`config.mk`:
```
export PLATFORM = asap7
export DESIGN_NAME = spi_shift_engine
export DESIGN_NICKNAME = d
export VERILOG_FILES = /design/src/rtl/spi_pkg.sv /design/src/rtl/spi_edge_select.sv /design/src/rtl/spi_shift_engine.sv
export SDC_FILE = /design/constraint.sdc
export NUM_CORES = 1
export LEC_CHECK = 0
export ABC_CLOCK_PERIOD_IN_PS = 1401
export BUFFER_PORTS_ARGS = -buffer_cell BUFx2_ASAP7_75t_R
export CORE_MARGIN = 1
export CORE_UTILIZATION = 57
export CORNER = WC
export DETAILED_ROUTE_END_ITERATION = 10
export GPL_TIMING_DRIVEN = 1
export PLACE_DENSITY_LB_ADDON = 0.2
export SYNTH_ARGS = -nofsm -noshare
export SYNTH_HDL_FRONTEND = slang
export SYNTH_SLANG_ARGS = --single-unit
```
`constraint.sdc`:
```
# times in ps, capacitances in fF
create_clock -name pclk -period 1401 [get_ports pclk]
set_input_delay 140.1 -clock pclk [delete_from_list [all_inputs] [get_ports pclk]]
set_output_delay 140.1 -clock pclk [all_outputs]
set_load 0.5 [all_outputs]
```
`src/rtl/spi_pkg.sv`:
```
// Shared types and helpers for the SPI shift engine: FSM states, frame-length
// normalisation and the smallest data width the engine supports.
package spi_pkg;

  localparam int SPI_MIN_DATA_W = 4;

  typedef enum logic {
    IDLE   = 1'b0,
    ACTIVE = 1'b1
  } spi_state_e;

  // A frame length of zero or anything wider than the data path means "full width".
  function automatic int spiNormLen(input int len, input int maxLen);
    return ((len == 0) || (len > maxLen)) ? maxLen : len;
  endfunction

endpackage

```
`src/rtl/spi_edge_select.sv`:
```
// Maps the baud generator's lead/trail strobes onto drive/sample strobes for
// the latched clock phase; a lead strobe always wins over a coincident trail.
module spi_edge_select (
  input  logic i_lead_stb,
  input  logic i_trail_stb,
  input  logic i_cpha,
  output logic o_drive_stb,
  output logic o_sample_stb
);

  logic w_trail;

  assign w_trail      = i_trail_stb & ~i_lead_stb;
  assign o_drive_stb  = i_cpha ? i_lead_stb : w_trail;
  assign o_sample_stb = i_cpha ? w_trail : i_lead_stb;

endmodule

```
`src/rtl/spi_shift_engine.sv`:
```
// Parametrised SPI shift engine: serialises mosidata, assembles misodata.
// Define SPI_SHIFT_RXBUF_EN to add the receive holding register (rx_full/rx_overrun).
module spi_shift_engine
  import spi_pkg::*;
#(
  parameter  int DATA_W = 8,
  localparam int CNT_W  = $clog2(DATA_W + 1)
) (
  input  logic              pclk,
  input  logic              presetn,
  input  logic              ss,
  input  logic              senddata,
  input  logic              lsbfe,
  input  logic              cpha,
  input  logic              lead_stb,
  input  logic              trail_stb,
  input  logic [CNT_W-1:0]  frame_len,
  input  logic [DATA_W-1:0] mosidata,
  input  logic              miso,
`ifdef SPI_SHIFT_RXBUF_EN
  input  logic              rx_ack,
  output logic              rx_full,
  output logic              rx_overrun,
`endif
  output logic              mosi,
  output logic [DATA_W-1:0] misodata,
  output logic              rx_valid,
  output logic              busy
);

  if ((DATA_W < SPI_MIN_DATA_W) || (DATA_W > 32)) begin : gBadDataW
    $error("spi_shift_engine: DATA_W out of range");
  end

  spi_state_e        r_state, w_stateNext;
  logic [DATA_W-1:0] r_tx, r_rx, r_misodata, w_rxNext;
  logic [CNT_W-1:0]  r_cnt, r_len, w_lenNorm, w_bitPos, w_loadPos;
  logic              r_lsbfe, r_cpha, r_mosi, r_rxValid;
  logic              w_active, w_load, w_driveStb, w_sampleStb;
  logic              w_drive, w_sample, w_last, w_txBit, w_loadBit;

  assign w_lenNorm = CNT_W'(spiNormLen(int'(frame_len), DATA_W));
  assign w_active  = (r_state == ACTIVE);
  assign w_load    = !w_active && senddata && !ss;

  spi_edge_select u_edgeSelect (
    .i_lead_stb  (lead_stb),
    .i_trail_stb (trail_stb),
    .i_cpha      (r_cpha),
    .o_drive_stb (w_driveStb),
    .o_sample_stb(w_sampleStb)
  );

  // Dropping ss mid-frame takes priority over any strobe in the same cycle.
  assign w_drive  = w_active && !ss && w_driveStb && (r_cnt < r_len);
  assign w_sample = w_active && !ss && w_sampleStb;
  assign w_last   = w_sample && ((r_cnt + CNT_W'(1)) == r_len);

  // Bit k of the frame lives at position k (LSB first) or len-1-k (MSB first).
  assign w_bitPos  = r_lsbfe ? r_cnt : (r_len - CNT_W'(1) - r_cnt);
  assign w_loadPos = lsbfe ? '0 : (w_lenNorm - CNT_W'(1));
  assign w_txBit   = |(r_tx & (DATA_W'(1) << w_bitPos));
  assign w_loadBit = |(mosidata & (DATA_W'(1) << w_loadPos));
  assign w_rxNext  = r_rx | (DATA_W'(miso) << w_bitPos);

  always_ff @(posedge pclk or negedge presetn) begin
    if (!presetn) r_state <= IDLE;
    else          r_state <= w_stateNext;
  end

  always_comb begin
    w_stateNext = r_state;
    case (r_state)
      IDLE:    if (w_load) w_stateNext = ACTIVE;
      ACTIVE:  if (ss || w_last) w_stateNext = IDLE;
      default: w_stateNext = IDLE;
    endcase
  end

  always_ff @(posedge pclk or negedge presetn) begin
    if (!presetn) begin
      r_tx    <= '0;
      r_rx    <= '0;
      r_cnt   <= '0;
      r_len   <= '0;
      r_lsbfe <= 1'b0;
      r_cpha  <= 1'b0;
      r_mosi  <= 1'b0;
    end else begin
      if (w_load) begin
        r_tx    <= mosidata;
        r_rx    <= '0;
        r_cnt   <= '0;
        r_len   <= w_lenNorm;
        r_lsbfe <= lsbfe;
        r_cpha  <= cpha;
        if (!cpha) r_mosi <= w_loadBit;
      end
      if (w_drive) r_mosi <= w_txBit;
      if (w_sample) begin
        r_rx  <= w_rxNext;
        r_cnt <= r_cnt + CNT_W'(1);
      end
    end
  end

`ifdef SPI_SHIFT_RXBUF_EN
  logic r_rxFull, r_rxOverrun, w_fullAfterAck;

  // An ack arriving with a completion frees the buffer before the new word lands.
  assign w_fullAfterAck = r_rxFull && !rx_ack;

  always_ff @(posedge pclk or negedge presetn) begin
    if (!presetn) begin
      r_misodata  <= '0;
      r_rxValid   <= 1'b0;
      r_rxFull    <= 1'b0;
      r_rxOverrun <= 1'b0;
    end else begin
      r_rxValid <= 1'b0;
      if (w_last && !w_fullAfterAck) begin
        r_misodata  <= w_rxNext;
        r_rxValid   <= 1'b1;
        r_rxFull    <= 1'b1;
        r_rxOverrun <= r_rxOverrun && !rx_ack;
      end else if (w_last) begin
        r_rxOverrun <= 1'b1;
      end else if (rx_ack) begin
        r_rxFull    <= 1'b0;
        r_rxOverrun <= 1'b0;
      end
    end
  end

  assign rx_full    = r_rxFull;
  assign rx_overrun = r_rxOverrun;
`else
  always_ff @(posedge pclk or negedge presetn) begin
    if (!presetn) begin
      r_misodata <= '0;
      r_rxValid  <= 1'b0;
    end else begin
      r_rxValid <= 1'b0;
      if (w_last) begin
        r_misodata <= w_rxNext;
        r_rxValid  <= 1'b1;
      end
    end
  end
`endif

  assign mosi     = r_mosi;
  assign misodata = r_misodata;
  assign rx_valid = r_rxValid;
  assign busy     = w_active;

endmodule
```
==> Yosys cells after proc, flatten, opt, wreduce, memory -nomap -nowiden <==
Cells that the tools add are included.
{ "totals": {"register_bits": 37, "in_bits": 21, "out_inout_bits": 11} }
{ "classes": {"addsub": 4, "order_cmp": 2, "n_eq_ne": 2, "n_shift": 3, "n_mux": 16, "bitwise": 6, "n_reduce_logical": 17} }
{ "ops": {"columns": ["operator", "count"], "rows": [
  ["two-way mux 4 bit", 5],
  ["bitwise AND 8 bit", 2],
  ["two-way mux 8 bit", 2],
  ["OR reduction 8 bit", 2],
  ["<< shifter 1 x 4 -> 8 bit (first input constant)", 2],
  ["two-way mux 1 bit", 8],
  ["bitwise OR 8 bit", 1],
  ["<< shifter 1 x 4 -> 8 bit", 1],
  ["subtractor 4 x 1 -> 4 bit (second input constant)", 2],
  ["logical AND 1 bit", 7],
  ["adder 4 x 1 -> 4 bit (second input constant)", 1],
  ["equality test 4 bit", 1],
  ["greater-than comparator 4 bit (second input constant)", 1],
  ["logical NOT 4 bit", 1],
  ["< comparator 4 bit", 1],
  ["nonzero test 2 bit", 2],
  ["subtractor 4 bit", 1],
  ["logical NOT 1 bit", 2],
  ["logical OR 1 bit", 2],
  ["!= test 2 x 1 -> 1 bit (second input constant)", 1],
  ["inverter 1 bit", 2],
  ["case mux 1 bit (2 select lines)", 1],
  ["AND reduction 2 bit", 1],
  ["bitwise AND 1 bit", 1]
]} }

==> Logic depth before layout (Yosys ltp) <==
Gate-level depths: netlist (run 1).
{ "depth": {"ltp_word": 11, "ltp_mapped": 11} }

==> Cells and area by module <==
From an unflattened synthesis (run 1), not the netlist that was laid out.
{ "hier_totals": {"hier_cells": 280, "area_unflattened_um2": 37.544} }
{ "modules_own_cells": {"columns": ["module", "instances", "cells_per_inst", "area_per_inst_um2"], "rows": [
  ["spi_shift_engine", 1, 274, 37.048],
  ["spi_edge_select", 1, 6, 0.496]
]} }

==> Worst setup path before layout (run 1) <==
Ideal clock, no wire load.
{ "synth_timing": {"path_type": "flip-flop to flip-flop", "start": "register r_cnt[0]", "end": "register r_rx[2]", "setup_time_ps": 10.9, "arrival_time_ps": 602.6, "required_time_ps": 1390.1, "slack_ps": 787.5, "path_stages_with_launch": 11, "n_path_buf": 2, "synth_period_minus_slack_ps": 613.5, "cell_sequence": "DFFASRHQNx1 > BUFx3 > NAND2x1 > FAx1 > NAND2x1 > OAI21x1 > AO21x1 > AND2x2 > OA31x2 > AO32x1 > BUFx3"} }
{ "synth_via": {"elab_chain_cells": 5} }
{ "synth_rtl": {"columns": ["item", "line", "text"], "rows": [
  ["start, declared", "spi_shift_engine.sv:37", "logic [CNT_W-1:0] r_cnt, r_len, w_lenNorm, w_bitPos, w_loadPos;"],
  ["start signal, assigned", "spi_shift_engine.sv:102", "r_cnt <= r_cnt + CNT_W'(1);"],
  ["subtractor 4 bit", "spi_shift_engine.sv:60", "assign w_bitPos = r_lsbfe ? r_cnt : (r_len - CNT_W'(1) - r_cnt);"],
  ["two-way mux 4 bit (*)", "spi_shift_engine.sv:60", null],
  ["<< shifter 1 x 4 -> 8 bit (*)", "spi_shift_engine.sv:64", "assign w_rxNext = r_rx | (DATA_W'(miso) << w_bitPos);"],
  ["bitwise OR 8 bit (*)", "spi_shift_engine.sv:64", null],
  ["two-way mux 8 bit (*)", "spi_shift_engine.sv:100", "if (w_sample) begin"],
  ["end signal, assigned", "spi_shift_engine.sv:101", "r_rx <= w_rxNext;"],
  ["end, declared", "spi_shift_engine.sv:36", "logic [DATA_W-1:0] r_tx, r_rx, r_misodata, w_rxNext;"]
]} }
Mark *: on every way between the ends. The rest lies on a longest branch, timed or not.
A chain may end at the register's enable or synchronous reset.

==> Final worst setup path (run 1) <==
{ "layout_timing": {"start": "register r_cnt[0]", "end": "register r_mosi (netlist: mosi)"} }
{ "layout_via": {"elab_chain_cells": 6, "word_cells_on_any_way": 11, "classes_between": "add/sub (1); order compare (1); eq/ne (1); shift (1); mux (2); bitwise (1); reduce/logical (4)"} }
{ "layout_rtl": {"columns": ["item", "line", "text"], "rows": [
  ["subtractor 4 bit", "spi_shift_engine.sv:60", null],
  ["two-way mux 4 bit", "spi_shift_engine.sv:60", null],
  ["<< shifter 1 x 4 -> 8 bit", "spi_shift_engine.sv:62", "assign w_txBit = |(r_tx & (DATA_W'(1) << w_bitPos));"],
  ["bitwise AND 8 bit", "spi_shift_engine.sv:62", null],
  ["OR reduction 8 bit", "spi_shift_engine.sv:62", null],
  ["two-way mux 1 bit", "spi_shift_engine.sv:99", "if (w_drive) r_mosi <= w_txBit;"],
  ["end signal, assigned", "spi_shift_engine.sv:97", "if (!cpha) r_mosi <= w_loadBit;"],
  ["end signal, assigned", "spi_shift_engine.sv:99", null],
  ["end, declared", "spi_shift_engine.sv:38", "logic r_lsbfe, r_cpha, r_mosi, r_rxValid;"]
]} }
Parallel ways exist; a longest one is shown, timed or not.

==> results of run 1 <==
[registers in the layout, summed over array words and instances, names as in the netlist]
signal / count
busy: 1
misodata: 8
mosi: 1
r_cnt: 4
r_cpha: 1
r_len: 4
r_lsbfe: 1
r_rx: 8
r_tx: 8
rx_valid: 1
[worst max path at each step]
stage,from,end,slack (ps)
floorplan,r_cnt[0],r_rx[2],787
global placement,r_cnt[0],mosi,730
detailed placement,r_cnt[0],mosi,714
CTS,r_cnt[0],mosi,710
global route,r_cnt[0],mosi,681
finish,r_cnt[0],mosi,704
[through the flow]
stage	hold WS, ps	util	cell area [µm²]	instances
2_1_floorplan	99.0	-	38.0	308
3_3_place_gp	98.6	0.642	39.9	376
3_5_place_dp	99.7	0.642	39.9	376
4_1_cts	84.8	0.652	40.5	383
5_1_grt	83.0	0.652	40.5	383
6_report	87.5	0.652	40.5	383
[metal layers]
metal	up-vias	global-route usage	part of all wire
M5	0	0.0193	0.021
M3	156	0.172	0.51
M6	0	0	0
M2	1386	0.173	0.36
M4	13	0.0296	0.10
M7	-	0	0
M1	987	-	-
[cell type report]
type                            count  area share
Clock buffer                        7      0.0151
Inverter                           42      0.0468
Multi-Input combinational cell    171       0.455
Sequential cell                    37       0.346
Tap cell                           58      0.0417
Tie cell                           37      0.0399
Timing Repair Buffer               31      0.0558
[cells by family (layout without fill, tap and decap cells)]
family                     after synthesis  in the layout
AOI/OAI and AO/OA                       76             76
buffers and inverters                   63             80
other                                    1             37
adders and majority gates                1              1
xor gates and xnor gates                 5              5
and+or+nand+nor                         89             89
DFF                                     37             37
[Yosys cell counts (4+ instances only)]
cell type	count
AO221x1	7
OA211x2	7
BUFx2	4
AO32x1	8
AND2x2	19
AOI21x1	6
DFFASRHQNx1	37
OAI21x1	4
NAND2x1	13
OR2x2	5
AO211x2	4
OA31x2	4
BUFx3	13
AO21x1	25
NOR2x1	16
OA21x2	6
AND3x1	13
INVx1	40
OR3x1	13
AND4x1	4
[where the power goes]
group          total (mW)  switching, mW  internal (mW)
registers          0.0309        0.00537         0.0254
clock network      0.0127        0.00744        0.00527
logic              0.0385         0.0185         0.0197
==> flow_metrics.env, run 1 <==
export IMPL_post_route_period_util=0.497
export IMPL_synth_comb_area_leader="compound AO/OA/AOI/OAI gates"
export IMPL_seq_area_frac_synth=0.386
export IMPL_holdCritStartpoint="mosidata[1]"
export IMPL_synth_area_um2=36.4
export IMPL_crit_top_cell="NAND2x1"
export IMPL_dieWidth_um=9.99
export IMPL_vdd_drop_max_mv=0.607
export IMPL_final_common_cell="INVx1"
export IMPL_synth_compound_area_share=0.260
export IMPL_area_sequential_um2=14.0
export IMPL_rr_endpoint="mosi"
export IMPL_r2r_setup_slack_ps=704
export IMPL_hold_violations=0
export IMPL_finalPower_mw=0.0821
export IMPL_cp_arrival_ps=771
export IMPL_gp_congestion=0.540
export IMPL_cts_htree_levels=2
export IMPL_skew_ps=7.13
export IMPL_die_y_um=9.99
export IMPL_setup_viol=0
export IMPL_synth_largest_area_cell="DFFASRHQNx1"
export IMPL_grt_pass1_vias=2366
export IMPL_whs_path_depth=2
export IMPL_drt_iter0_drc=67
export IMPL_grt_usage=0.0810
export IMPL_ys_types=36
export IMPL_io_buffers=31
export IMPL_via_per_inst=6.64
export IMPL_m2Wirelength_um=231
export IMPL_drv_slew=0
export IMPL_worstSetupPathType="reg -> reg"
export IMPL_layout_drive_gt1_share=0.283
export IMPL_cts_setup_buffers=0
export IMPL_fin_ws_ps=704
export IMPL_reg2reg_depth=8
export IMPL_synth_warnings=1
export IMPL_cts_root_buf="BUFx2"
export IMPL_core_area_um2=62.2
export IMPL_relSlewSlack=0.211
export IMPL_drc=0
export IMPL_synthTopCellsByArea="DFFASRHQNx1 39%, AO21x1 6.0%, INVx1 4.8%"
export IMPL_place_ws_ps=714
export IMPL_fmax_mhz=1440
export IMPL_status="finished clean"
export IMPL_critical_path_required_ps=1475
export IMPL_r2r_start="r_cnt[0]"
export IMPL_ys_ff_latch=37
export IMPL_clk_latency_ps=77
export IMPL_num_antenna_cells=0
export IMPL_grt_max_degree=38
export IMPL_wire_per_inst_um=1.65
export IMPL_area_delta_synth_final_pct=11.4
export IMPL_overflow=0
export IMPL_synthAdderAreaFrac=0.00561
export IMPL_wl_um=633
export IMPL_finalCriticalPeriod_ps=697
export IMPL_dr_pass1_iters=4
export IMPL_drv_cap=0
export IMPL_tns_ps=0
export IMPL_fillers=360
export IMPL_crit_chain="NAND2x1, FAx1, NAND2x1, NAND2x1, OA211x2, OA21x2, AO21x1, AO31x2"
export IMPL_holdPathEnd="r_tx[1]"
export IMPL_crit_cells=8
export IMPL_wl_m3_um=322
export IMPL_rsz0062_at_grt="false"
export IMPL_end_kind="register"
export IMPL_synthXorXnorAreaFrac=0.0224
export IMPL_rows=29
export IMPL_path_clk_slew_ps=49
export IMPL_hp_class="in -> reg"
export IMPL_fin_nets=347
export IMPL_start_kind="register"
export IMPL_p_leak_nw=374
export IMPL_clockBufferDepth=2
export IMPL_worstPathMaxFanout=12
export IMPL_critPathMaxStageDelay_ps=171
export IMPL_path_delay_family="simple AND/OR/NAND/NOR gates"
export IMPL_synthArstFlopShare=1.00
export IMPL_synthCells=272
export IMPL_clock_sinks=37
export IMPL_power_density_nw_per_um2=2020
export IMPL_io_pins=32
export IMPL_vias=2542
export IMPL_multi_input_area_um2=18.4
export IMPL_synthFlopType="DFFASRHQNx1"
export IMPL_synthSimpleGateAreaFrac=0.219
export IMPL_initial_utilization=0.585
export IMPL_dieArea_um2=99.8
export IMPL_cp_slowest_cell="FAx1"
export IMPL_hpwl_um=481
export IMPL_critical_path_buf_inv_count=0
export IMPL_grt_pass1_wl_um=1050
export IMPL_cts_tree="done"
export IMPL_worst_pin_slew_ps=253
export IMPL_yosysTopAreaCellShare=0.386
export IMPL_postRouteAntennaNets=0
export IMPL_final_cell_mix="40 x INVx1, 37 x DFFASRHQNx1, 37 x TIEHIx1, 37 x BUFx2, 25 x AO21x1"
export IMPL_holdBufCountCts=0
export IMPL_wl_m4_um=65
export IMPL_cts_resized=0
export IMPL_cts_inserted_buffers=5
export IMPL_syn_area_per_cell_um2=0.134
Power figures use the tool's default switching activity.
==> run 2, diff against run 1 <==
- ABC_AREA: default -> 1
- ABC_CLOCK_PERIOD_IN_PS: 1401 -> 730
- clock period: 1401 -> 730 ps (I/O delays scaled with it)
==> flow_metrics.env, run 2 <==
export IMPL_synthTopCellsByArea="DFFASRHQNx1 39%, AOI21x1 11%, NOR2x1 7.5%"
export IMPL_dieWidth_um=9.96
export IMPL_gp_congestion=0.546
export IMPL_via_per_inst=6.03
export IMPL_place_ws_ps=198
export IMPL_start_kind="register"
export IMPL_drt_iter0_drc=26
export IMPL_synth_most_common_cell="INVx1"
export IMPL_critical_path_required_ps=779
export IMPL_p_leak_nw=376
export IMPL_final_common_cell="INVx1"
export IMPL_setup_viol=0
export IMPL_io_pins=32
export IMPL_p_seq_frac=0.373
export IMPL_crit_chain="INVx8, FAx1, AND2x2, NOR2x2, INVx1, OR3x1, AOI21x1, AOI21x1, NOR2x1"
export IMPL_hp_class="in -> reg"
export IMPL_internal_power_mw=0.0956
export IMPL_post_route_period_util=0.740
export IMPL_p_sw_mw=0.0635
export IMPL_synthCells=282
export IMPL_cts_inserted_buffers=5
export IMPL_finalPower_mw=0.160
export IMPL_overflow=0
export IMPL_cts_root_buf="BUFx2"
export IMPL_final_cell_mix="53 x INVx1, 38 x BUFx2, 37 x DFFASRHQNx1, 37 x TIEHIx1, 33 x AOI21x1"
export IMPL_cts_htree_levels=2
export IMPL_cp_slowest_cell="DFFASRHQNx1"
export IMPL_syn_area_per_cell_um2=0.128
export IMPL_whs_path_depth=2
export IMPL_ys_ff_latch=37
export IMPL_grt_pass1_wl_um=1030
export IMPL_yosysTopAreaCellShare=0.389
export IMPL_status="finished clean"
export IMPL_cts_resized=0
export IMPL_crit_cells=9
export IMPL_clockBufferDepth=2
export IMPL_wire_per_inst_um=1.49
export IMPL_finalCriticalPeriod_ps=540
export IMPL_seq_area_frac_synth=0.389
export IMPL_dr_pass1_iters=2
export IMPL_hpwl_um=480
export IMPL_worst_pin_slew_ps=252
export IMPL_drv_cap=0
export IMPL_io_buffers=31
export IMPL_rows=29
export IMPL_path_delay_family="flip-flops"
export IMPL_worstPathMaxFanout=8
export IMPL_pwr_share_comb=0.464
export IMPL_vdd_drop_max_mv=0.883
export IMPL_cts_tree="done"
export IMPL_clock_sinks=37
export IMPL_vias=2453
export IMPL_yosys_top_cells_count="53 x INVx1, 37 x DFFASRHQNx1, 33 x AOI21x1, 31 x NOR2x1, 28 x AO21x1"
export IMPL_worstSetupPathType="reg -> reg"
export IMPL_critical_path_buf_inv_count=2
export IMPL_synth_area_um2=36.1
export IMPL_synthFlopType="DFFASRHQNx1"
export IMPL_end_kind="register"
export IMPL_ys_types=32
export IMPL_relSlewSlack=0.214
export IMPL_crit_top_cell="AOI21x1"
export IMPL_hold_violations=0
export IMPL_switching_share=0.398
export IMPL_synthArstFlopShare=1.00
export IMPL_power_share_clock=0.163
export IMPL_holdBufCountCts=0
export IMPL_initial_utilization=0.585
export IMPL_num_antenna_cells=0
export IMPL_area_delta_synth_final_pct=15.1
export IMPL_grt_usage=0.0805
export IMPL_fin_nets=370
export IMPL_power_density_nw_per_um2=3840
export IMPL_wl_um=607
export IMPL_clk_latency_ps=78
export IMPL_cp_arrival_ps=590
export IMPL_grt_pass1_vias=2314
export IMPL_reg2reg_depth=9
export IMPL_critPathMaxStageDelay_ps=165
export IMPL_layout_drive_gt1_share=0.246
export IMPL_fillers=374
export IMPL_synth_largest_area_cell="DFFASRHQNx1"
export IMPL_fin_ws_ps=190
export IMPL_tns_ps=0
export IMPL_rsz0062_at_grt="false"
export IMPL_drv_slew=0
export IMPL_fmax_mhz=1850
export IMPL_dieArea_um2=99.1
export IMPL_postRouteAntennaNets=0
export IMPL_core_area_um2=61.7
export IMPL_cts_setup_buffers=0
export IMPL_die_y_um=9.96
export IMPL_synth_warnings=1
export IMPL_drc=0
export IMPL_skew_ps=7.17
export IMPL_grt_max_degree=38
export IMPL_path_clk_slew_ps=53
==> run 2: cell types whose count changed after synthesis, moves of 6 or more <==
cell     previous run  this run
INVx1              40        53
AND3x1             13         3
AO221x1             7         0
OR3x1              13         7
AOI21x1             6        33
BUFx3              13         1
NOR2x1             16        31
AO32x1              8         1
NAND2x1            13        20
OA211x2             7         0
==> run 2: cells by family after synthesis <==
family,synth area share
compound gates,0.236
xor+xnor,0.0267
fa+ha+maj,0.00566
buf+inv,0.100
flops,0.389
other cells,0.00121
simple gates,0.241
==> run 2: per-stage QoR <==
| step | cells | util | cell area [µm²] | hold slack (ps) |
|---|---|---|---|---|
| after floorplan | 318 | - | 37.7 | 44.8 |
| after global placement | 399 | 0.662 | 40.9 | 102 |
| after detailed placement | 399 | 0.662 | 40.9 | 103 |
| after CTS | 407 | 0.673 | 41.6 | 15.4 |
| after global routing | 407 | 0.673 | 41.6 | 11.1 |
| final | 407 | 0.673 | 41.6 | 17.5 |
==> run 2: path summary, 6_finish.rpt <==
path	startpoint	endpoint	slack [ps]
worst max register to register	r_cnt[1]	r_rx[5]	190
worst min register to register	r_rx[2]	misodata[2]	97
worst max-delay path	r_cnt[1]	r_rx[5]	190
min in group asynchronous	presetn	r_tx[4]	35
max in group asynchronous	presetn	r_cnt[2]	632
worst min-delay path	mosidata[1]	r_tx[1]	18
==> run 2: final cells by class <==
cell class	count	area, µm²	area share
Tie cell	37	1.62	0.0389
Tap cell	58	1.69	0.0407
Timing Repair Buffer	32	2.33	0.0561
Clock inverter	1	0.0729	0.00175
Inverter	58	2.80	0.0674
Multi-Input combinational cell	177	18.4	0.443
Clock buffer	7	0.612	0.0147
Sequential cell	37	14.0	0.338
==> run 2: routing by layer <==
metal  routed length [µm]  up-vias  track usage
M1                      -      969            -
M6                      0        0            0
M5                     19        0       0.0224
M7                      0        -            0
M3                    309      123        0.169
M4                     58       23       0.0248
M2                    218     1338        0.175
==> run 2: power by group through the flow <==
stage          sequential [mW]  combinational [mW]  clock (mW)
6_report                0.0595              0.0740      0.0260
3_5_place_dp            0.0608              0.0741           0
2_1_floorplan           0.0570              0.0651           0
5_1_grt                 0.0603              0.0781      0.0277
4_1_cts                 0.0596              0.0745      0.0264
3_3_place_gp            0.0606              0.0737           0
==> run 3, diff against run 2 <==
- ABC_AREA: 1 -> 0
- ABC_CLOCK_PERIOD_IN_PS: 730 -> 560
- clock period: 730 -> 560 ps (I/O delays scaled with it)
==> flow_metrics.env, run 3 (synthesis gave the netlist of run 1 again) <==
export IMPL_r2r_setup_slack_ps=25
export IMPL_num_antenna_cells=0
export IMPL_grt_pass1_wl_um=1080
export IMPL_vdd_drop_max_mv=1.24
export IMPL_drv_cap=0
export IMPL_cp_slowest_cell="DFFASRHQNx1"
export IMPL_hold_violations=0
export IMPL_critPathMaxStageDelay_ps=118
export IMPL_stdcell_count=396
export IMPL_p_leak_nw=392
export IMPL_power_density_nw_per_um2=5040
export IMPL_timing_hold_ws_ps=2.61
export IMPL_drt_iter0_drc=54
export IMPL_postRouteAntennaNets=0
export IMPL_via_per_inst=6.42
export IMPL_cts_setup_buffers=0
export IMPL_dpl_cell_area_um2=40.7
export IMPL_drv_slew=0
export IMPL_cts_htree_levels=2
export IMPL_dieArea_um2=99.8
export IMPL_fmax_mhz=1870
export IMPL_dieWidth_um=9.99
export IMPL_relSlewSlack=0.217
export IMPL_worstPathMaxFanout=5
export IMPL_final_cell_mix="49 x BUFx2, 40 x INVx1, 37 x DFFASRHQNx1, 37 x TIEHIx1, 25 x AO21x1"
export IMPL_rsz0062_at_grt="false"
export IMPL_final_common_cell="BUFx2"
export IMPL_path_clk_slew_ps=52
export IMPL_tns_ps=0
export IMPL_setup_viol=0
export IMPL_drc=0
export IMPL_die_y_um=9.99
export IMPL_clk_latency_ps=78
export IMPL_finalCriticalPeriod_ps=535
export IMPL_overflow=0
export IMPL_fin_nets=360
export IMPL_initial_utilization=0.585
export IMPL_fillers=364
export IMPL_cp_arrival_ps=585
export IMPL_rows=29
export IMPL_clock_sinks=37
export IMPL_hp_class="in -> reg"
export IMPL_utilization=0.669
export IMPL_critical_path_required_ps=610
export IMPL_dr_pass1_iters=4
export IMPL_wl_um=633
export IMPL_post_route_period_util=0.955
export IMPL_crit_chain="INVx4, NAND2x2, FAx1, BUFx2, OR3x1, AO21x1, AOI21x1, OA31x2, AO211x2"
export IMPL_vias=2543
export IMPL_core_area_um2=62.2
export IMPL_final_cell_area_um2=41.6
export IMPL_cts_tree="done"
export IMPL_layout_drive_gt1_share=0.314
export IMPL_cts_root_buf="BUFx2"
export IMPL_end_kind="register"
export IMPL_grt_pass1_vias=2484
export IMPL_gp_congestion=0.545
export IMPL_worst_pin_slew_ps=251
export IMPL_grt_usage=0.0838
export IMPL_dp_cells=386
export IMPL_hpwl_um=499
export IMPL_wire_per_inst_um=1.60
export IMPL_skew_ps=8.58
export IMPL_grt_max_degree=38
export IMPL_start_kind="register"
export IMPL_io_buffers=31
export IMPL_io_pins=32
export IMPL_worstSetupPathType="reg -> reg"
export IMPL_status="finished clean"
export IMPL_area_delta_synth_final_pct=14.2
export IMPL_cts_inserted_buffers=5
export IMPL_clockBufferDepth=2
run 3: cell types whose count changed in the layout (fill, tap and decap cells not counted), sizes merged, moves of 11 or more:
cell,before,now
AOI21,33,6
INV,59,42
AND3,3,14
NOR2,33,16
BUF,39,51
NAND2,24,13
run 3: cell type report:
| type | count | area, µm² | area share |
|---|---|---|---|
| clock buffer | 7 | 0.612 | 0.0147 |
| multi-input combinational | 171 | 18.5 | 0.445 |
| timing repair buffer | 44 | 3.22 | 0.0775 |
| sequential | 37 | 14.0 | 0.338 |
| inverter | 42 | 1.90 | 0.0456 |
| tie | 37 | 1.62 | 0.0389 |
| tap | 58 | 1.69 | 0.0407 |
run 3: what timing repair did:
item	in CTS	in global routing
resized for setup	0	0
hold buffers	0	3
endpoints found under the hold margin	0	3
run 3: path summary, 6_finish.rpt:
check / start / to / cells after the start
worst min register to register: r_rx[1] / r_rx[1] / 2
max in group asynchronous: presetn / misodata[4] / 1
worst min-delay path: mosidata[3] / r_tx[3] / 2
worst max-delay path: r_len[0] / misodata[1] / 9
worst max register to register: r_len[0] / misodata[1] / 9
min in group asynchronous: presetn / busy / 1
run 3: metrics by stage:
stage	worst slack [ps]	total power, mW
finish	25.3	0.209
global route	10.0	0.218
CTS	28.0	0.210
detailed placement	38.9	0.179
global placement	43.0	0.177
floorplan	-36.3	0.162
run 3: where the power goes:
part / switching [mW] / total, mW / internal, mW
clock: 0.0189 / 0.0321 / 0.0132
sequential: 0.00937 / 0.0730 / 0.0636
combinational: 0.0515 / 0.104 / 0.0525
run 3: critical path, delay by kind of cell, from the launching register on:
| family | cells | cell delay [ps] |
|---|---|---|
| compound gates | 4 | 147 |
| buf+inv | 2 | 80 |
| flops | 1 | 118 |
| simple gates | 2 | 70 |
| fa+ha+maj | 1 | 91 |
run 3: metal layers:
layer  global-route usage  routed length [µm]
M2                  0.171                 224
M3                  0.185                 337
M4                 0.0316                  62
M5                 0.0171                   9
M6                      0                   0
M7                      0                   0
